The PDK used here is ASAP7 with modified .lib files: the timing, capacitance and power values were changed, while the .lef, .gds and wire RC files are unchanged. All results below are for the modified .lib, and differ from what the original PDK gives.

[config.mk]
export PLATFORM = asap7
export DESIGN_NAME = prog_counter
export DESIGN_NICKNAME = d
export VERILOG_FILES = /design/src/rtl/prog_counter.sv
export SDC_FILE = /design/constraint.sdc
export NUM_CORES = 1
export LEC_CHECK = 0
export ABC_AREA = 0
export ABC_CLOCK_PERIOD_IN_PS = 980
export BUFFER_PORTS_ARGS = -buffer_cell BUFx2_ASAP7_75t_R
export CAP_MARGIN = 20
export CORE_ASPECT_RATIO = 1.4
export CORE_MARGIN = 0.5
export CORE_UTILIZATION = 58
export CORNER = WC
export DETAILED_ROUTE_END_ITERATION = 7
export PLACE_DENSITY = 0.86
export SYNTH_ARGS = -nofsm -noshare
export SYNTH_HDL_FRONTEND = slang
export SYNTH_SLANG_ARGS = --single-unit
export WC_NLDM_LIB_FILES = /design/modified/asap7sc7p5t_AO_RVT_SS_nldm_211120.lib /design/modified/asap7sc7p5t_INVBUF_RVT_SS_nldm_220122.lib /design/modified/asap7sc7p5t_OA_RVT_SS_nldm_211120.lib /design/modified/asap7sc7p5t_SIMPLE_RVT_SS_nldm_211120.lib /design/modified/asap7sc7p5t_SEQ_RVT_SS_nldm_220123.lib
[constraint.sdc]
# times in ps, capacitances in fF
create_clock -name clk -period 980 [get_ports clk]
set_clock_uncertainty 15 [all_clocks]
set_input_delay 49 -clock clk [delete_from_list [all_inputs] [get_ports clk]]
set_output_delay 49 -clock clk [all_outputs]
set_load 2 [all_outputs]
[src/rtl/prog_counter.sv]
// prog_counter: parametrised registered up/down event counter.
// Counts over 0..MAX_VAL. At the bounds it either wraps or saturates.
// A prescaler divides the enable down to count steps.
// Outputs are a one-cycle terminal-count pulse and a sticky overflow flag.
// Priority in any cycle is clr > load > step.
module prog_counter #(
   parameter int               WIDTH    = 16,
   parameter logic [WIDTH-1:0] MAX_VAL  = {WIDTH{1'b1}},
   parameter bit               SATURATE = 1'b0,
   parameter int               PRESCALE = 1
) (
   input  logic             clk,
   input  logic             rst_n,
   input  logic             en,
   input  logic             up_dn,
   input  logic             clr,
   input  logic             load,
   input  logic [WIDTH-1:0] load_val,
   output logic [WIDTH-1:0] count,
   output logic             tc,
   output logic             ovf
);

   // The prescaler needs at least one bit, even when PRESCALE is 1 and it never leaves 0.
   localparam int PW = (PRESCALE > 1) ? $clog2(PRESCALE) : 1;
   localparam logic [PW-1:0]    PSC_LAST  = PW'(PRESCALE - 1);
   localparam logic [PW-1:0]    PSC_ONE   = {{(PW-1){1'b0}}, 1'b1};
   localparam logic [WIDTH-1:0] CNT_ONE   = {{(WIDTH-1){1'b0}}, 1'b1};
   localparam logic [WIDTH-1:0] CNT_ZERO  = '0;

   logic [WIDTH-1:0] count_q, count_d;
   logic [PW-1:0]    psc_q, psc_d;
   logic             tc_q, tc_d;
   logic             ovf_q, ovf_d;

   logic             step;
   logic             at_max;
   logic             at_zero;

   // A step happens on the enabled cycle that completes a prescaler period.
   assign step    = en && (psc_q == PSC_LAST);
   assign at_max  = (count_q == MAX_VAL);
   assign at_zero = (count_q == CNT_ZERO);

   // Next-state logic: clear, then load (clamped to MAX_VAL), then prescaled step.
   always_comb begin
      count_d = count_q;
      psc_d   = psc_q;
      tc_d    = 1'b0;
      ovf_d   = ovf_q;
      if (clr) begin
         count_d = CNT_ZERO;
         psc_d   = '0;
         ovf_d   = 1'b0;
      end else if (load) begin
         count_d = (load_val > MAX_VAL) ? MAX_VAL : load_val;
         psc_d   = '0;
      end else if (en) begin
         if (step) begin
            psc_d = '0;
            if (up_dn) begin
               if (at_max) begin
                  // Boundary step: wrap to 0 or hold at MAX_VAL, pulse tc in both modes
                  count_d = SATURATE ? MAX_VAL : CNT_ZERO;
                  tc_d    = 1'b1;
                  ovf_d   = 1'b1;
               end else begin
                  count_d = count_q + CNT_ONE;
               end
            end else begin
               if (at_zero) begin
                  count_d = SATURATE ? CNT_ZERO : MAX_VAL;
                  tc_d    = 1'b1;
                  ovf_d   = 1'b1;
               end else begin
                  count_d = count_q - CNT_ONE;
               end
            end
         end else begin
            psc_d = psc_q + PSC_ONE;
         end
      end
   end

   // State registers with asynchronous active-low reset.
   always_ff @(posedge clk or negedge rst_n) begin
      if (!rst_n) begin
         count_q <= CNT_ZERO;
         psc_q   <= '0;
         tc_q    <= 1'b0;
         ovf_q   <= 1'b0;
      end else begin
         count_q <= count_d;
         psc_q   <= psc_d;
         tc_q    <= tc_d;
         ovf_q   <= ovf_d;
      end
   end

   assign count = count_q;
   assign tc    = tc_q;
   assign ovf   = ovf_q;

endmodule

[asap7_excerpts/config.mk]
# Some lines of asap7/config.mk
# The design's config.mk overrides what is set with ?=.
export DONT_USE_CELLS          = *x1p*_ASAP7* *xp*_ASAP7*
export DONT_USE_CELLS          += SDF* ICG*
export IO_PLACER_H             ?= M4
export IO_PLACER_V             ?= M5
export PLACE_DENSITY ?= 0.60
export MIN_ROUTING_LAYER       ?= M2
export MIN_CLK_ROUTING_LAYER   ?= M4
export MAX_ROUTING_LAYER       ?= M7
[asap7_excerpts/tech.lef]
# Some lines of asap7/lef/asap7_tech_1x_201209.lef
LAYER M1
  TYPE ROUTING ;
  DIRECTION VERTICAL ;
  PITCH 0.036 ;
  WIDTH 0.018 ;
END M1
LAYER M2
  TYPE ROUTING ;
  DIRECTION HORIZONTAL ;
  WIDTH 0.018 ;
  PITCH 0.045 0.036 ;
END M2
LAYER M3
  TYPE ROUTING ;
  DIRECTION VERTICAL ;
  PITCH 0.036 ;
  WIDTH 0.018 ;
END M3
LAYER M4
  TYPE ROUTING ;
  DIRECTION HORIZONTAL ;
  PITCH 0.048 ;
  WIDTH 0.024 ;
END M4
LAYER M5
  TYPE ROUTING ;
  DIRECTION VERTICAL ;
  PITCH 0.048 ;
  WIDTH 0.024 ;
END M5
LAYER M6
  TYPE ROUTING ;
  DIRECTION HORIZONTAL ;
  PITCH 0.064 ;
  WIDTH 0.032 ;
END M6
LAYER M7
  TYPE ROUTING ;
  DIRECTION VERTICAL ;
  PITCH 0.064 ;
  WIDTH 0.032 ;
  TYPE ROUTING ;
  DIRECTION VERTICAL ;
END M7
# Some lines of asap7/lef/asap7sc7p5t_28_R_1x_220121a.lef
SITE asap7sc7p5t
  CLASS CORE ;
  SIZE 0.054 BY 0.270 ;
END asap7sc7p5t
[asap7_excerpts/setRC.tcl]
# Some lines of asap7/setRC.tcl
# Resistance in kohm and capacitance in fF, per um of wire. Final timing uses extracted values instead.
set_layer_rc -layer M2 -resistance 4.62311E-02 -capacitance 1.84542E-01
set_layer_rc -layer M3 -resistance 3.63251E-02 -capacitance 1.53955E-01
set_layer_rc -layer M4 -resistance 2.03083E-02 -capacitance 1.89434E-01
set_layer_rc -layer M5 -resistance 1.93005E-02 -capacitance 1.71593E-01
set_layer_rc -layer M6 -resistance 1.18619E-02 -capacitance 1.76146E-01
set_layer_rc -layer M7 -resistance 1.25311E-02 -capacitance 1.47030E-01
set_wire_rc -signal -resistance 3.23151E-02 -capacitance 1.73323E-01
set_wire_rc -clock -resistance 5.13971E-02 -capacitance 1.44549E-01
[asap7_excerpts/modified/cells.lib]
/* modified .lib (not the original values) */
/* Excerpt of the modified library that the flow read. Cells: for some kinds of gate, the type with
   the most instances after synthesis of run 1. Some cells of the worst setup path after layout of
   run 1 are included. Some of that path's arcs have their delay table, with only the index points
   near the path's slews and loads. Where several tables fit an arc's edges, the slowest sets its
   delay; tables that set no delay on this path are left out. Further tables are examples, with
   their first few index points only. Units and nominal conditions, the same in each file, are given
   once. Everything else is left out. */
/* /design/modified/asap7sc7p5t_AO_RVT_SS_nldm_211120.lib (modified) */
library (asap7sc7p5t_AO_RVT_SS_nldm_211120) {
  delay_model : table_lookup;
  capacitive_load_unit (1,ff);
  leakage_power_unit : "1pW";
  time_unit : "1ps";
  voltage_unit : "1V";
  input_threshold_pct_fall : 50;
  input_threshold_pct_rise : 50;
  nom_voltage : 0.63;
  output_threshold_pct_fall : 50;
  output_threshold_pct_rise : 50;
  slew_lower_threshold_pct_fall : 10;
  slew_lower_threshold_pct_rise : 10;
  slew_upper_threshold_pct_fall : 90;
  slew_upper_threshold_pct_rise : 90;
  lu_table_template (delay_template_7x7_x1) {
    variable_1 : input_net_transition;
    variable_2 : total_output_net_capacitance;
  }
  power_lut_template (power_template_7x7_x1) {
    variable_1 : input_transition_time;
    variable_2 : total_output_net_capacitance;
  }
  cell (AO21x1_ASAP7_75t_R) {
    area : 0.08748;
    leakage_power () {
      value : 2441.22;
    }
    pin (Y) {
      direction : output;
      function : "(A1 * A2) + (B)";
      internal_power () {
        related_pin : "B";
        when : "(!A1 * !A2)";
        rise_power (power_template_7x7_x1) {
          index_1 ("5, 10");
          index_2 ("0.72, 1.44, 2.88");
          values ( \
            "0.0809161, 0.0835705, 0.0855991", \
            "0.0785722, 0.0813293, 0.0835496" \
          );
        }
      }
    }
    pin (A1) {
      direction : input;
      capacitance : 0.637987;
    }
    pin (A2) {
      direction : input;
      capacitance : 0.655032;
    }
    pin (B) {
      direction : input;
      capacitance : 0.656135;
    }
  }
  cell (AO22x2_ASAP7_75t_R) {
    area : 0.1458;
    pin (Y) {
      direction : output;
      function : "(A1 * A2) + (B1 * B2)";
      timing () {
        related_pin : "A2";
        timing_sense : positive_unate;
        timing_type : combinational;
        when : "(A1 * !B1 * B2)";
        cell_rise (delay_template_7x7_x1) {
          index_1 ("20, 40, 80, 160");
          index_2 ("1.44, 2.88");
          values ( \
            "29.3666, 34.1503", \
            "34.8403, 39.6207", \
            "43.5534, 48.4467", \
            "55.7062, 60.8311" \
          );
        }
      }
    }
    pin (A1) {
      direction : input;
      capacitance : 0.583834;
    }
    pin (A2) {
      direction : input;
      capacitance : 0.640817;
    }
    pin (B1) {
      direction : input;
      capacitance : 0.625353;
    }
    pin (B2) {
      direction : input;
      capacitance : 0.673954;
    }
  }
}
/* /design/modified/asap7sc7p5t_INVBUF_RVT_SS_nldm_220122.lib (modified) */
library (asap7sc7p5t_INVBUF_RVT_SS_nldm_211120) {
  lu_table_template (delay_template_7x7_x1) {
    variable_1 : input_net_transition;
    variable_2 : total_output_net_capacitance;
  }
  cell (BUFx2_ASAP7_75t_R) {
    area : 0.0729;
    leakage_power () {
      value : 1678.45;
    }
    pin (Y) {
      direction : output;
      function : "A";
      timing () {
        related_pin : "A";
        timing_sense : positive_unate;
        timing_type : combinational;
        cell_rise (delay_template_7x7_x1) {
          index_1 ("5, 10, 20");
          index_2 ("1.44, 2.88");
          values ( \
            "23.6749, 28.8137", \
            "25.5151, 30.6768", \
            "29.0001, 34.1153" \
          );
        }
      }
    }
    pin (A) {
      direction : input;
      capacitance : 0.59767;
    }
  }
  cell (INVx1_ASAP7_75t_R) {
    area : 0.04374;
    leakage_power () {
      value : 664.729;
    }
    pin (Y) {
      direction : output;
      function : "!A";
      timing () {
        related_pin : "A";
        timing_sense : negative_unate;
        timing_type : combinational;
        cell_rise (delay_template_7x7_x1) {
          index_1 ("5, 10");
          index_2 ("0.72, 1.44, 2.88");
          values ( \
            "8.2469, 12.1373, 19.8193", \
            "9.71556, 13.6328, 21.3236" \
          );
        }
      }
    }
    pin (A) {
      direction : input;
      capacitance : 0.567191;
    }
  }
}
/* /design/modified/asap7sc7p5t_OA_RVT_SS_nldm_211120.lib (modified) */
library (asap7sc7p5t_OA_RVT_SS_nldm_211120) {
  lu_table_template (delay_template_7x7_x1) {
    variable_1 : input_net_transition;
    variable_2 : total_output_net_capacitance;
  }
  cell (OAI21x1_ASAP7_75t_R) {
    area : 0.11664;
    leakage_power () {
      value : 3398.39;
    }
    pin (Y) {
      direction : output;
      function : "(!A1 * !A2) + (!B)";
      timing () {
        related_pin : "A1";
        timing_sense : negative_unate;
        timing_type : combinational;
        cell_rise (delay_template_7x7_x1) {
          index_1 ("5, 10, 20");
          index_2 ("0.72, 1.44, 2.88");
          values ( \
            "18.5879, 24.3396, 35.6664", \
            "20.3232, 26.0476, 37.4558", \
            "24.0445, 29.7833, 41.2125" \
          );
        }
      }
    }
    pin (A1) {
      direction : input;
      capacitance : 1.03852;
    }
    pin (A2) {
      direction : input;
      capacitance : 0.883111;
    }
    pin (B) {
      direction : input;
      capacitance : 1.17924;
    }
  }
}
/* /design/modified/asap7sc7p5t_SIMPLE_RVT_SS_nldm_211120.lib (modified) */
library (asap7sc7p5t_SIMPLE_RVT_SS_nldm_211120) {
  lu_table_template (delay_template_7x7_x1) {
    variable_1 : input_net_transition;
    variable_2 : total_output_net_capacitance;
  }
  power_lut_template (power_template_7x7_x1) {
    variable_1 : input_transition_time;
    variable_2 : total_output_net_capacitance;
  }
  cell (AND3x1_ASAP7_75t_R) {
    area : 0.08748;
    leakage_power () {
      value : 1824.44;
    }
    pin (Y) {
      direction : output;
      function : "(A * B * C)";
      internal_power () {
        related_pin : "C";
        rise_power (power_template_7x7_x1) {
          index_1 ("5, 10, 20");
          index_2 ("0.72, 1.44, 2.88");
          values ( \
            "0.086425, 0.0896366, 0.0929388", \
            "0.0843624, 0.0875027, 0.0908016", \
            "0.0814894, 0.0844308, 0.0876589" \
          );
        }
      }
    }
    pin (A) {
      direction : input;
      capacitance : 0.614508;
    }
    pin (B) {
      direction : input;
      capacitance : 0.572469;
    }
    pin (C) {
      direction : input;
      capacitance : 0.571584;
    }
  }
  cell (AND4x2_ASAP7_75t_R) {
    area : 0.11664;
    pin (Y) {
      direction : output;
      function : "(A * B * C * D)";
      timing () {
        related_pin : "C";
        timing_sense : positive_unate;
        timing_type : combinational;
        cell_rise (delay_template_7x7_x1) {
          index_1 ("40, 80");
          index_2 ("1.44, 2.88");
          values ( \
            "84.0894, 94.6706", \
            "94.6037, 105.321" \
          );
        }
      }
    }
    pin (A) {
      direction : input;
      capacitance : 0.618148;
    }
    pin (B) {
      direction : input;
      capacitance : 0.571362;
    }
    pin (C) {
      direction : input;
      capacitance : 0.567298;
    }
    pin (D) {
      direction : input;
      capacitance : 0.587092;
    }
  }
  cell (AND5x2_ASAP7_75t_R) {
    area : 0.2916;
    pin (Y) {
      direction : output;
      function : "(A * B * C * D * E)";
      timing () {
        related_pin : "E";
        timing_sense : positive_unate;
        timing_type : combinational;
        cell_rise (delay_template_7x7_x1) {
          index_1 ("40, 80");
          index_2 ("5.76, 11.52");
          values ( \
            "116.166, 145.694", \
            "124.999, 154.707" \
          );
        }
      }
    }
    pin (A) {
      direction : input;
      capacitance : 1.04251;
    }
    pin (B) {
      direction : input;
      capacitance : 0.991315;
    }
    pin (C) {
      direction : input;
      capacitance : 1.02179;
    }
    pin (D) {
      direction : input;
      capacitance : 0.987823;
    }
    pin (E) {
      direction : input;
      capacitance : 0.972238;
    }
  }
  cell (NOR2x1_ASAP7_75t_R) {
    area : 0.08748;
    leakage_power () {
      value : 1311.95;
    }
    pin (Y) {
      direction : output;
      function : "(!A * !B)";
      timing () {
        related_pin : "A";
        timing_sense : negative_unate;
        timing_type : combinational;
        cell_rise (delay_template_7x7_x1) {
          index_1 ("5, 10");
          index_2 ("0.72, 1.44");
          values ( \
            "17.7098, 23.6154", \
            "19.7825, 25.732" \
          );
        }
      }
    }
    pin (A) {
      direction : input;
      capacitance : 0.949607;
    }
    pin (B) {
      direction : input;
      capacitance : 0.965211;
    }
  }
  cell (OR3x1_ASAP7_75t_R) {
    area : 0.08748;
    leakage_power () {
      value : 1802.61;
    }
    pin (Y) {
      direction : output;
      function : "(A) + (B) + (C)";
      timing () {
        related_pin : "A";
        timing_sense : positive_unate;
        timing_type : combinational;
        cell_rise (delay_template_7x7_x1) {
          index_1 ("5, 10, 20");
          index_2 ("0.72, 1.44, 2.88");
          values ( \
            "16.1707, 20.2673, 28.1172", \
            "17.6366, 21.7534, 29.6403", \
            "20.5602, 24.6551, 32.4524" \
          );
        }
      }
    }
    pin (A) {
      direction : input;
      capacitance : 0.571146;
    }
    pin (B) {
      direction : input;
      capacitance : 0.531339;
    }
    pin (C) {
      direction : input;
      capacitance : 0.531881;
    }
  }
  cell (TIEHIx1_ASAP7_75t_R) {
    area : 0.04374;
    leakage_power () {
      value : 1.23009;
    }
    pin (H) {
      direction : output;
      function : "1";
    }
  }
  cell (XNOR2x1_ASAP7_75t_R) {
    area : 0.17496;
    leakage_power () {
      value : 5816.35;
    }
    pin (Y) {
      direction : output;
      function : "(A * B) + (!A * !B)";
      timing () {
        related_pin : "B";
        timing_sense : positive_unate;
        timing_type : combinational;
        when : "A";
        cell_rise (delay_template_7x7_x1) {
          index_1 ("10, 20, 40");
          index_2 ("0.72, 1.44");
          values ( \
            "38.5105, 42.7951", \
            "41.8458, 46.1282", \
            "48.2013, 52.437" \
          );
        }
      }
    }
    pin (A) {
      direction : input;
      capacitance : 1.7971;
    }
    pin (B) {
      direction : input;
      capacitance : 1.80848;
    }
  }
}
/* /design/modified/asap7sc7p5t_SEQ_RVT_SS_nldm_220123.lib (modified) */
library (asap7sc7p5t_SEQ_RVT_SS_nldm_220123) {
  lu_table_template (delay_template_7x7) {
    variable_1 : input_net_transition;
    variable_2 : total_output_net_capacitance;
  }
  power_lut_template (passive_power_template_7x1) {
    variable_1 : input_transition_time;
  }
  cell (DFFASRHQNx1_ASAP7_75t_R) {
    area : 0.37908;
    leakage_power () {
      value : 3844.21;
    }
    pin (QN) {
      direction : output;
      function : "IQN";
      timing () {
        related_pin : "CLK";
        timing_sense : non_unate;
        timing_type : rising_edge;
        cell_rise (delay_template_7x7) {
          index_1 ("40, 80");
          index_2 ("5.76, 11.52");
          values ( \
            "150.304, 194.598", \
            "162.733, 207.015" \
          );
        }
      }
    }
    pin (CLK) {
      direction : input;
      capacitance : 0.607575;
      internal_power () {
        when : "(!D * !RESETN * !SETN * !QN)";
        rise_power (passive_power_template_7x1) {
          index_1 ("5, 10");
          values ( \
            "0.271703, 0.269691" \
          );
        }
      }
    }
    pin (D) {
      direction : input;
      capacitance : 0.738935;
    }
    pin (RESETN) {
      direction : input;
      capacitance : 0.985635;
    }
    pin (SETN) {
      direction : input;
      capacitance : 1.43697;
    }
    ff (IQN,IQNN) {
      clear : "!SETN";
      clocked_on : "CLK";
      next_state : "!D";
      preset : "!RESETN";
    }
  }
}
Results with the modified .lib:
; After elaboration in Yosys (flattened, before gate mapping)
; Cells that the tools add are included.
[totals]
ff_bits = 19
output_inout_bits = 18
[op_classes]
addsub = 3
eq_ne = 3
mux = 25
n_bitwise = 1
n_reduce_logical = 9
[op_table]
columns = op, n
row1 = $mux 16, 7
row2 = $mux 1, 18
row3 = $add 16x1->16 const B, 1
row4 = $eq 16x16->1 const B, 1
row5 = $logic_not 16->1, 1
row6 = $sub 16x1->16 const B, 1
row7 = $reduce_bool 3->1, 3
row8 = $reduce_and 5->1, 1
row9 = $reduce_bool 2->1, 2
row10 = $ne 3x1->1 const B, 1
row11 = $ne 2x2->1 const B, 1
row12 = $reduce_and 2->1, 1
row13 = $add 1x1->1 const B, 1
row14 = $logic_and 1x1->1, 1
row15 = $not 1->1, 1

; Logic depth before layout (Yosys ltp)
; Gate-level depths: netlist of run 1.
[depth]
depth_word = 7
ltp_mapped = 7
depth_no_buf = 6

; Worst setup path after synthesis of run 1
; No wires, ideal clock.
[synth_timing]
kind = register -> register
startpoint = register count_q[2], in the netlist count[2]
endpoint = register count_q[13], in the netlist count[13]
setup_ps = 39.4
arrival_ps = 544.2
t_required_ps = 925.6
path_slack_ps = 381.3
stages_incl_launch_ff = 7
synth_period_minus_slack_ps = 598.7
cell_sequence = DFFASRHQNx1 AND4x2 AND5x2 AND4x2 AO22x2 XNOR2x1 AO222x2
[synth_via]
elab_chain_cells = 7
elab_cells_between_ends = 11
classes_between = add/sub (2) / eq/ne (1) / mux (7) / reduce/logical (1)
[synth_lines]
columns = element, line
row1 = start: declaration, 31  ; logic [WIDTH-1:0] count_q, count_d;
row2 = start signal: assignment, 93  ; count_q <= count_d;
row3 = "$sub 16x1->16, or another cell as far along", 76  ; count_d = count_q - CNT_ONE;
row4 = $mux 16 (on tied branches), "71, 62"
row5 = $mux 16 *, 61  ; if (up_dn) begin
row6 = $mux 16 *, 59  ; if (step) begin
row7 = $mux 16 *, 58  ; end else if (en) begin
row8 = $mux 16 *, 55  ; end else if (load) begin
row9 = $mux 16 *, 51  ; if (clr) begin
; Mark *: on every way between the ends. The rest lies on a longest branch, timed or not. The select of a mux whose other input is x is not followed.
; A chain may end at the register's enable or synchronous reset.

; Final worst setup path of run 1
[layout_timing]
startpoint = register count_q[1], in the netlist count[1]
endpoint = register count_q[13], in the netlist count[13]
; The elaborated chain is that of the path after synthesis.

; The excerpt's cells in the synthesized netlist of run 1
[synth_cells_by_type]
columns = cell_type, n, total_area_um2
row1 = AO21x1, 21, 1.837
row2 = INVx1, 21, 0.919
row3 = DFFASRHQNx1, 19, 7.203
row4 = AND3x1, 12, 1.050
row5 = AND4x2, 7, 0.816
row6 = OAI21x1, 5, 0.583
row7 = XNOR2x1, 4, 0.700
row8 = NOR2x1, 4, 0.350
row9 = BUFx2, 4, 0.292
row10 = OR3x1, 3, 0.262
row11 = AND5x2, 1, 0.292
row12 = AO22x2, 1, 0.146
row13 = TIEHIx1, 1, 0.044
row14 = other types (16), 52, 6.226
row15 = total, 155, 20.718

; Cell delays on the worst setup path of the routed design of run 1
; Loads are pin plus wire capacitance. Wire resistance can move a delay away from a plain table lookup.
[layout_launch]
kind = register -> register
launch_clk_at_ps = 72.1
[layout_path_arcs]
columns = cell_type, pins, edges, input_wire_delay_ps, in_slew_ps, load_cap_fF, arc_delay_ps
row1 = DFFASRHQNx1, CLK -> QN, rise -> rise, 0.0, 59.9, 6.19, 159.6
row2 = AND4x2, A -> Y, rise -> rise, 0.6, 124.5, 3.25, 124.4
row3 = AND5x2, E -> Y, rise -> rise, 0.2, 59.4, 3.27, 107.6
row4 = AND4x2, C -> Y, rise -> rise, 0.2, 56.5, 2.28, 94.6
row5 = AO22x2, A2 -> Y, rise -> rise, 0.2, 47.5, 1.84, 37.8
row6 = XNOR2x1, B -> Y, rise -> rise, 0.1, 19.3, 0.74, 41.7
row7 = AO222x2, B2 -> Y, rise -> rise, 0.1, 49.5, 0.86, 36.0
[layout_path_end]
arrival_ps = 675.1
t_required_ps = 1013.2
path_slack_ps = 338.2

Results with the modified .lib:
==> reports/results.env, run 1 <==
CRITPATHTOPFAMILY='simple AND/OR/NAND/NOR gates'
CRITICAL_PATH_CELL_COUNT=6
PLACE.PORT_BUFFERS=39
FINALHOLDVIOLCOUNT=0
CTSHOLDBUFFERS=17
CTS.SINK_COUNT=19
MIN_PERIOD_PS=642
TNS_PS=0
WORST_SETUP_PATH_START_KIND='flop'
VIAS=1880
DESIGN.DIE.AREA_SQ_UM=48.8
DP.FINAL_HPWL_UM=362
LAYOUT.FILLER_CELLS=189
ROUTED_WIRE_LENGTH_PER_INSTANCE_UM=1.70
DIE_H_UM=8.07
INTERNAL-POWER_uW=33.2
POST_SYNTH_INSTANCE_AREA_SQ_UM=20.7
GR-TOTAL-OVERFLOW=0
YS.WARNINGS.COUNT=1
CP_MAX_FO=8
GRT_PASS1_WL_UM=768
CTS_BUFFER_DEPTH=2
TIMING.CRITICAL_PATH.CELLS='AND4x2 -> AND5x2 -> AND4x2 -> AO22x2 -> XNOR2x1 -> AO222x2'
POWER.DENSITY_mW_PER_MM2=1910
LAYOUT_COMMONEST_CELL='BUFx2_ASAP7_75t_R'
CLKPWRFRAC_PCT=23.9
MAX_SLEW_MARGIN_PCT=47.8
COMB_POWER_SHARE_PCT=38.5
FINAL_STANDARD_CELL_AREA_WITHOUT_FILLERS_SQ_UM=27.2
SETUP_REPAIR_AFTER_GLOBAL_ROUTING_MISSED_ITS_MARGIN='false'
ROUTE.ANTENNA.REMAINING_NETS=0
MIN_DELAY_PATH_CLASS='in2reg'
FIRST_GLOBAL_VIAS=1809
WORSTSKEWPAIRLATENCY_PS=74
DRC_ERRORS=0
LAYOUT_CELL_SHARE_WITH_DRIVE_STRENGTH_BEYOND_1_PCT=43.7
TIMING.HOLD.WORST.START='load_val[14]'
CTS_BUFFERS=3
BOUNDARYPINS=40
DRTITER0DRC=19
REG2REG_TO='count[13]'
CLK_PIN_SLEW_PS=60
P_SW_uW=18.5
DRT_PASS1_ITERATIONS=3
HTREE_NUM_LEVELS=1
LAYOUT_COMMON_CELLS='62 x BUFx2_ASAP7_75t_R, 21 x INVx1_ASAP7_75t_R, 21 x AO21x1_ASAP7_75t_R'
TIMING.FMAX_MHz=1560
CRITPATHMAXSTAGEDELAY_PS=160
P_SW_SHARE_PCT=35.6
SYNTH_AREA_PER_CELL_SQ_UM=0.134
MAX_SLEW.WORST_PIN.SLEW_PS=167
LAYOUT-AREA-OVERHEAD-VS-SYNTH_PCT=31.3
ROW_COUNT=26
GRT_START_MAX_NET_PINS=20
WORSTREGTOREGCELLS=6
POWER_FRAC_SEQ_PCT=37.6
STATUS='finished clean'
CORE_AREA_SQ_UM=34.9
GRT.TOTAL_USAGE_PCT=12.4
ENDPOINT='count[13]'
FINALCRITPERIODSHARE_PCT=65.5
CTSROOTBUFFERMASTER='BUFx2_ASAP7_75t_R'
PLACE.GP.CONGESTION=0.512
DRT-VIAS-PER-INSTANCE=6.64
POST-CTS-SETUP-BUFFERS=0
SYNTH-SEQ-CELLS=19
REGTOREGSETUPSLACK_PS=338
NUMBER_OF_PINS_EXCEEDING_THEIR_MAX_SLEW_LIMIT_IN_THE_FINAL_REPORT=0
R2R-START='count[1]'
TIMING.CRITICAL_PATH.REQUIRED_PS=1013
MAX_CAP_VIOL_COUNT=0
SYNTHCELLS=155
YOSYSSEQAREASHARE_PCT=34.8
BUFFERS_AND_INVERTERS_ON_THE_WORST_PATH=0
TIMING.CRITICAL_PATH.SLOWEST_STAGE_CELL='DFFASRHQNx1_ASAP7_75t_R'
DETAILED_PLACE.AREA_SQ_UM=25.4
WORST_SETUP_PATH_END_KIND='flop'
STATIC-LEAKAGE-POWER_nW=340
INITIAL_UTILIZATION_PCT=59.4
YOSYS.CELL_TYPES.COUNT=29
WORST-SETUP-PATH-TYPE='reg2reg'
CRITICAL-PATH-TOP-CELL-BY-COUNT='AND4x2_ASAP7_75t_R'
IR_DROP_V=0.000887
NUMBER_OF_CELLS_UPSIZED_OR_DOWNSIZED_AFTER_CTS=0
CTS_TREE='built'
ARRIVAL_PS=675
N_ANTENNA_CELL=0
DIE_W_UM=6.05
FINALNETCOUNT=254
TOTAL_LENGTH_OF_ROUTED_WIRES_UM=480
SETUP_VIOL=0
CRIT_START='count[1]'
synth_stat cells:
library cell	count	area, sq um
AO32x1_ASAP7_75t_R	8	0.933
BUFx6f_ASAP7_75t_R	1	0.146
NOR2x1_ASAP7_75t_R	4	0.350
AO21x2_ASAP7_75t_R	1	0.102
OA211x2_ASAP7_75t_R	2	0.233
DFFASRHQNx1_ASAP7_75t_R	19	7.20
AO21x1_ASAP7_75t_R	21	1.84
OR2x2_ASAP7_75t_R	2	0.175
AND3x1_ASAP7_75t_R	12	1.05
AND2x2_ASAP7_75t_R	11	0.962
AND4x2_ASAP7_75t_R	7	0.816
XOR2x2_ASAP7_75t_R	1	0.160
AOI211x1_ASAP7_75t_R	3	0.525
AO22x2_ASAP7_75t_R	1	0.146
AO222x2_ASAP7_75t_R	4	0.700
XNOR2x2_ASAP7_75t_R	3	0.481
NOR3x1_ASAP7_75t_R	1	0.160
OA21x2_ASAP7_75t_R	4	0.408
OAI21x1_ASAP7_75t_R	5	0.583
AO22x1_ASAP7_75t_R	5	0.656
INVx2_ASAP7_75t_R	1	0.0583
INVx1_ASAP7_75t_R	21	0.919
TIEHIx1_ASAP7_75t_R	1	0.0437
AND5x2_ASAP7_75t_R	1	0.292
AND4x1_ASAP7_75t_R	4	0.408
XNOR2x1_ASAP7_75t_R	4	0.700
BUFx2_ASAP7_75t_R	4	0.292
OR3x1_ASAP7_75t_R	3	0.262
AND5x1_ASAP7_75t_R	1	0.117
area by class of cell:
cell class / count / area, sq um / share of cell area, %
multi-input cells: 108 / 12.1 / 44.3
repair buffers: 59 / 4.30 / 15.8
clock buffers: 4 / 0.321 / 1.18
flip-flops and latches: 19 / 7.20 / 26.5
tie cells: 19 / 0.831 / 3.05
well taps: 52 / 1.52 / 5.57
inverters: 22 / 0.977 / 3.59
layer usage:
layer	global-route usage, %	vias up	wire length (um)
M7	0	-	0
M6	0	0	0
M5	3.50	0	13
M4	2.16	24	48
M3	28.5	151	272
M2	25.3	1005	145
M1	-	700	-
flip-flops by register name, indices dropped and copies added, names as in the netlist:
name and cells:
tc 1, psc_q 1, ovf 1, count 16
cells by family after synthesis:
logic type | synth area share (%)
AO/OA/AOI/OAI | 29.6
AND/OR/NAND/NOR | 22.2
buffers and inverters | 6.83
flip-flops | 34.8
XOR/XNOR | 6.47
other | 0.211
how the worst min path moves through the flow:
| stage | end | cells after the start | slack [ps] |
|---|---|---|---|
| CTS | count[10] | 3 | 0.02 |
| finish | count[14] | 3 | 4 |
| global route | count[14] | 3 | 2 |
| global placement | psc_q | 3 | 59 |
| detailed placement | psc_q | 3 | 62 |
| floorplan | count[0] | 0 | 2 |
worst reg2reg max path: cells and delay by family (launching register included):
kind	cells	stage delay, ps
compound gates	2	74
xor+xnor	1	42
flops	1	160
simple gates	3	328
power groups by stage:
stage	Sequential [mW]	Clock, mW	Combinational, mW
final	0.0196	0.0124	0.0200
after global routing	0.0197	0.0128	0.0206
after CTS	0.0195	0.0123	0.0197
after detailed placement	0.0200	0	0.0184
after global placement	0.0200	0	0.0182
after floorplan	0.0195	0	0.0143
per-stage QoR:
| step | utilization (%) | hold slack [ps] | power, mW | cells | worst slack (ps) |
|---|---|---|---|---|---|
| global route | 78.0 | 1.93 | 0.0531 | 283 | 328 |
| finish | 78.0 | 4.07 | 0.0520 | 283 | 338 |
| floorplan | - | 1.80 | 0.0338 | 173 | 381 |
| detailed placement | 72.9 | 62.4 | 0.0385 | 259 | 352 |
| CTS | 77.4 | 0.0233 | 0.0515 | 280 | 342 |
| global placement | 72.9 | 59.3 | 0.0382 | 259 | 357 |
Note: power is estimated with default switching activity, not from simulation.
==> run 2, diff against run 1 <==
ABC_CLOCK_PERIOD_IN_PS = 560   (was 980)
CORE_UTILIZATION = 49   (was 58)
PLACE_DENSITY = 0.78   (was 0.86)
clock period = 560 ps   (was 980 ps; I/O delays follow)
Results with the modified .lib:
==> run 2 against run 1 <==
  * Setup slack lost 330 ps
  * Global-route usage shrank 0.70 points
  * Die area grew 16%
  * Flip-flop and latch count is the same
  * Clock power grew 60%
  * Maximum frequency grew 17%
  * Register-to-register slack lost 330 ps
  * Combinational power grew 110%
  * Clock-buffer cell count shrank 1
  * First-iteration DRC count grew to 3.1 times the previous value
  * Worst hold slack gained 0.48 ps
  * Cell area grew 8.1%
  * Critical path type unchanged
  * Critical endpoint unchanged
  * Largest power group unchanged
  * Highest routed layer unchanged
==> reports/results.env, run 2 (synthesis gave the netlist of run 1 again) <==
STATUS='finished clean'
MAX_CAP_VIOL_COUNT=0
LAYOUT_COMMONEST_CELL='BUFx2_ASAP7_75t_R'
GRT_PASS1_WL_UM=850
DRTITER0DRC=59
MIN_DELAY_PATH_CLASS='in2reg'
FIRST_GLOBAL_VIAS=1993
CRITICAL-PATH-TOP-CELL-BY-COUNT='AND4x2_ASAP7_75t_R'
DIE_W_UM=6.50
FINAL_STANDARD_CELL_AREA_WITHOUT_FILLERS_SQ_UM=29.4
DRC_ERRORS=0
LAYOUT_COMMON_CELLS='91 x BUFx2_ASAP7_75t_R, 21 x INVx1_ASAP7_75t_R, 21 x AO21x1_ASAP7_75t_R'
PLACE.GP.CONGESTION=0.500
DRT-VIAS-PER-INSTANCE=6.46
FINALCRITPERIODSHARE_PCT=97.9
NUMBER_OF_CELLS_UPSIZED_OR_DOWNSIZED_AFTER_CTS=0
N_ANTENNA_CELL=0
POWER.DENSITY_mW_PER_MM2=3200
POST-LAYOUT-TOTAL-POWER_uW=94.1
FINALNETCOUNT=283
DETAILED_PLACE.AREA_SQ_UM=26.3
INITIAL_UTILIZATION_PCT=50.2
ARRIVAL_PS=580
BUFFERS_AND_INVERTERS_ON_THE_WORST_PATH=0
CP_MAX_FO=5
LAYOUT.FILLER_CELLS=224
VIAS=2040
ROUTED_WIRE_LENGTH_PER_INSTANCE_UM=1.67
ROW_COUNT=28
IR_DROP_V=0.00214
NUMBER_OF_PINS_EXCEEDING_THEIR_MAX_SLEW_LIMIT_IN_THE_FINAL_REPORT=0
CTSROOTBUFFERMASTER='BUFx2_ASAP7_75t_R'
CRITPATHTOPFAMILY='simple AND/OR/NAND/NOR gates'
LAYOUT_CELL_SHARE_WITH_DRIVE_STRENGTH_BEYOND_1_PCT=50.0
MIN_PERIOD_PS=548
TIMING.CRITICAL_PATH.REQUIRED_PS=592
WORSTSKEWPAIRLATENCY_PS=74
TIMING.CRITICAL_PATH.CELLS='AND4x2 -> AND5x2 -> AND4x2 -> AO22x2 -> XNOR2x1 -> AO222x2'
ROUTE.ANTENNA.REMAINING_NETS=0
PLACE.PORT_BUFFERS=39
DRT_PASS1_ITERATIONS=4
HTREE_NUM_LEVELS=1
MAX_SLEW_MARGIN_PCT=47.8
CLK_PIN_SLEW_PS=67
CTS_BUFFERS=3
CTS.SINK_COUNT=19
TIMING.CRITICAL_PATH.SLOWEST_STAGE_CELL='DFFASRHQNx1_ASAP7_75t_R'
DESIGN.DIE.AREA_SQ_UM=56.5
TOTAL_LENGTH_OF_ROUTED_WIRES_UM=527
GRT.TOTAL_USAGE_PCT=11.7
WORST_SETUP_PATH_START_KIND='flop'
SETUP_VIOL=0
CORE_AREA_SQ_UM=41.2
MAX_SLEW.WORST_PIN.SLEW_PS=167
CRITPATHMAXSTAGEDELAY_PS=119
GRT_START_MAX_NET_PINS=20
CTS_BUFFER_DEPTH=2
CTS_TREE='built'
BOUNDARYPINS=40
WORST-SETUP-PATH-TYPE='reg2reg'
TIMING.FMAX_MHz=1820
LARGEST_REGISTER_FFS=16
WORST_SETUP_PATH_END_KIND='flop'
DIE_H_UM=8.69
STATIC-LEAKAGE-POWER_nW=369
LAYOUT-AREA-OVERHEAD-VS-SYNTH_PCT=41.9
FINALHOLDVIOLCOUNT=0
GR-TOTAL-OVERFLOW=0
DP.FINAL_HPWL_UM=397
SETUP_REPAIR_AFTER_GLOBAL_ROUTING_MISSED_ITS_MARGIN='false'
-- run 2: tightest hold or removal path: stages --
cell,delay [ps]
BUFx2_ASAP7_75t_R,23
BUFx2_ASAP7_75t_R,25
BUFx2_ASAP7_75t_R,26
AO222x2_ASAP7_75t_R,32
-- run 2: routing by layer --
metal	GRT usage, %	vias up	routed length, um	part of all wire (%)
M1	-	758	-	-
M2	22.8	1101	155	29
M3	28.0	154	297	56
M4	2.18	27	55	10
M5	3.02	0	18	3.4
M6	0	0	0	0
M7	0	-	0	0
-- run 2: area by class of cell --
type | instances | area, sq um | share of cell area [%]
multi-input cells | 108 | 12.1 | 41.0
flip-flops and latches | 19 | 7.20 | 24.5
repair buffers | 88 | 6.42 | 21.8
well taps | 56 | 1.63 | 5.55
inverters | 22 | 0.977 | 3.32
tie cells | 19 | 0.831 | 2.83
clock buffers | 3 | 0.219 | 0.744
clock inverters | 1 | 0.0729 | 0.248
-- run 2: where the power goes --
group          switching [mW]  internal, mW  total, mW  leakage (nW)
registers             0.00253        0.0302     0.0327          36.9
logic                  0.0187        0.0224     0.0415           329
clock network          0.0131       0.00688     0.0199          3.51
-- run 2: path summary, 6_finish.rpt --
| path | slack (ps) | cells after the start | endpoint | startpoint |
|---|---|---|---|---|
| max | 12 | 6 | count[13] | count[3] |
| min | 5 | 4 | count[10] | load_val[10] |
| max reg2reg | 12 | 6 | count[13] | count[3] |
| min reg2reg | 86 | 2 | ovf | ovf |
| max in group asynchronous | 468 | 4 | count[3] | rst_n |
| min in group asynchronous | 11 | 4 | count[10] | rst_n |
-- run 2: metrics by stage --
stage | hold slack (ps) | TNS [ps] | worst slack (ps) | std cells | utilization, %
after floorplan | -19.2 | -91.9 | -27.7 | 173 | -
final | 4.55 | 0 | 12.0 | 316 | 71.3
after detailed placement | 39.4 | 0 | 6.08 | 273 | 63.7
after global routing | 3.20 | 0 | 0.755 | 316 | 71.3
after CTS | 4.19 | 0 | 11.1 | 316 | 71.3
after global placement | 38.9 | 0 | 19.0 | 273 | 63.7
-- run 2: timing repair --
item / 4_1_cts / 5_1_grt
hold buffers: 38 / 0
setup buffers: 1 / 0
pin swaps: 1 / 3
setup endpoints to repair: 1 / 2
endpoints found under the hold margin: 35 / 0
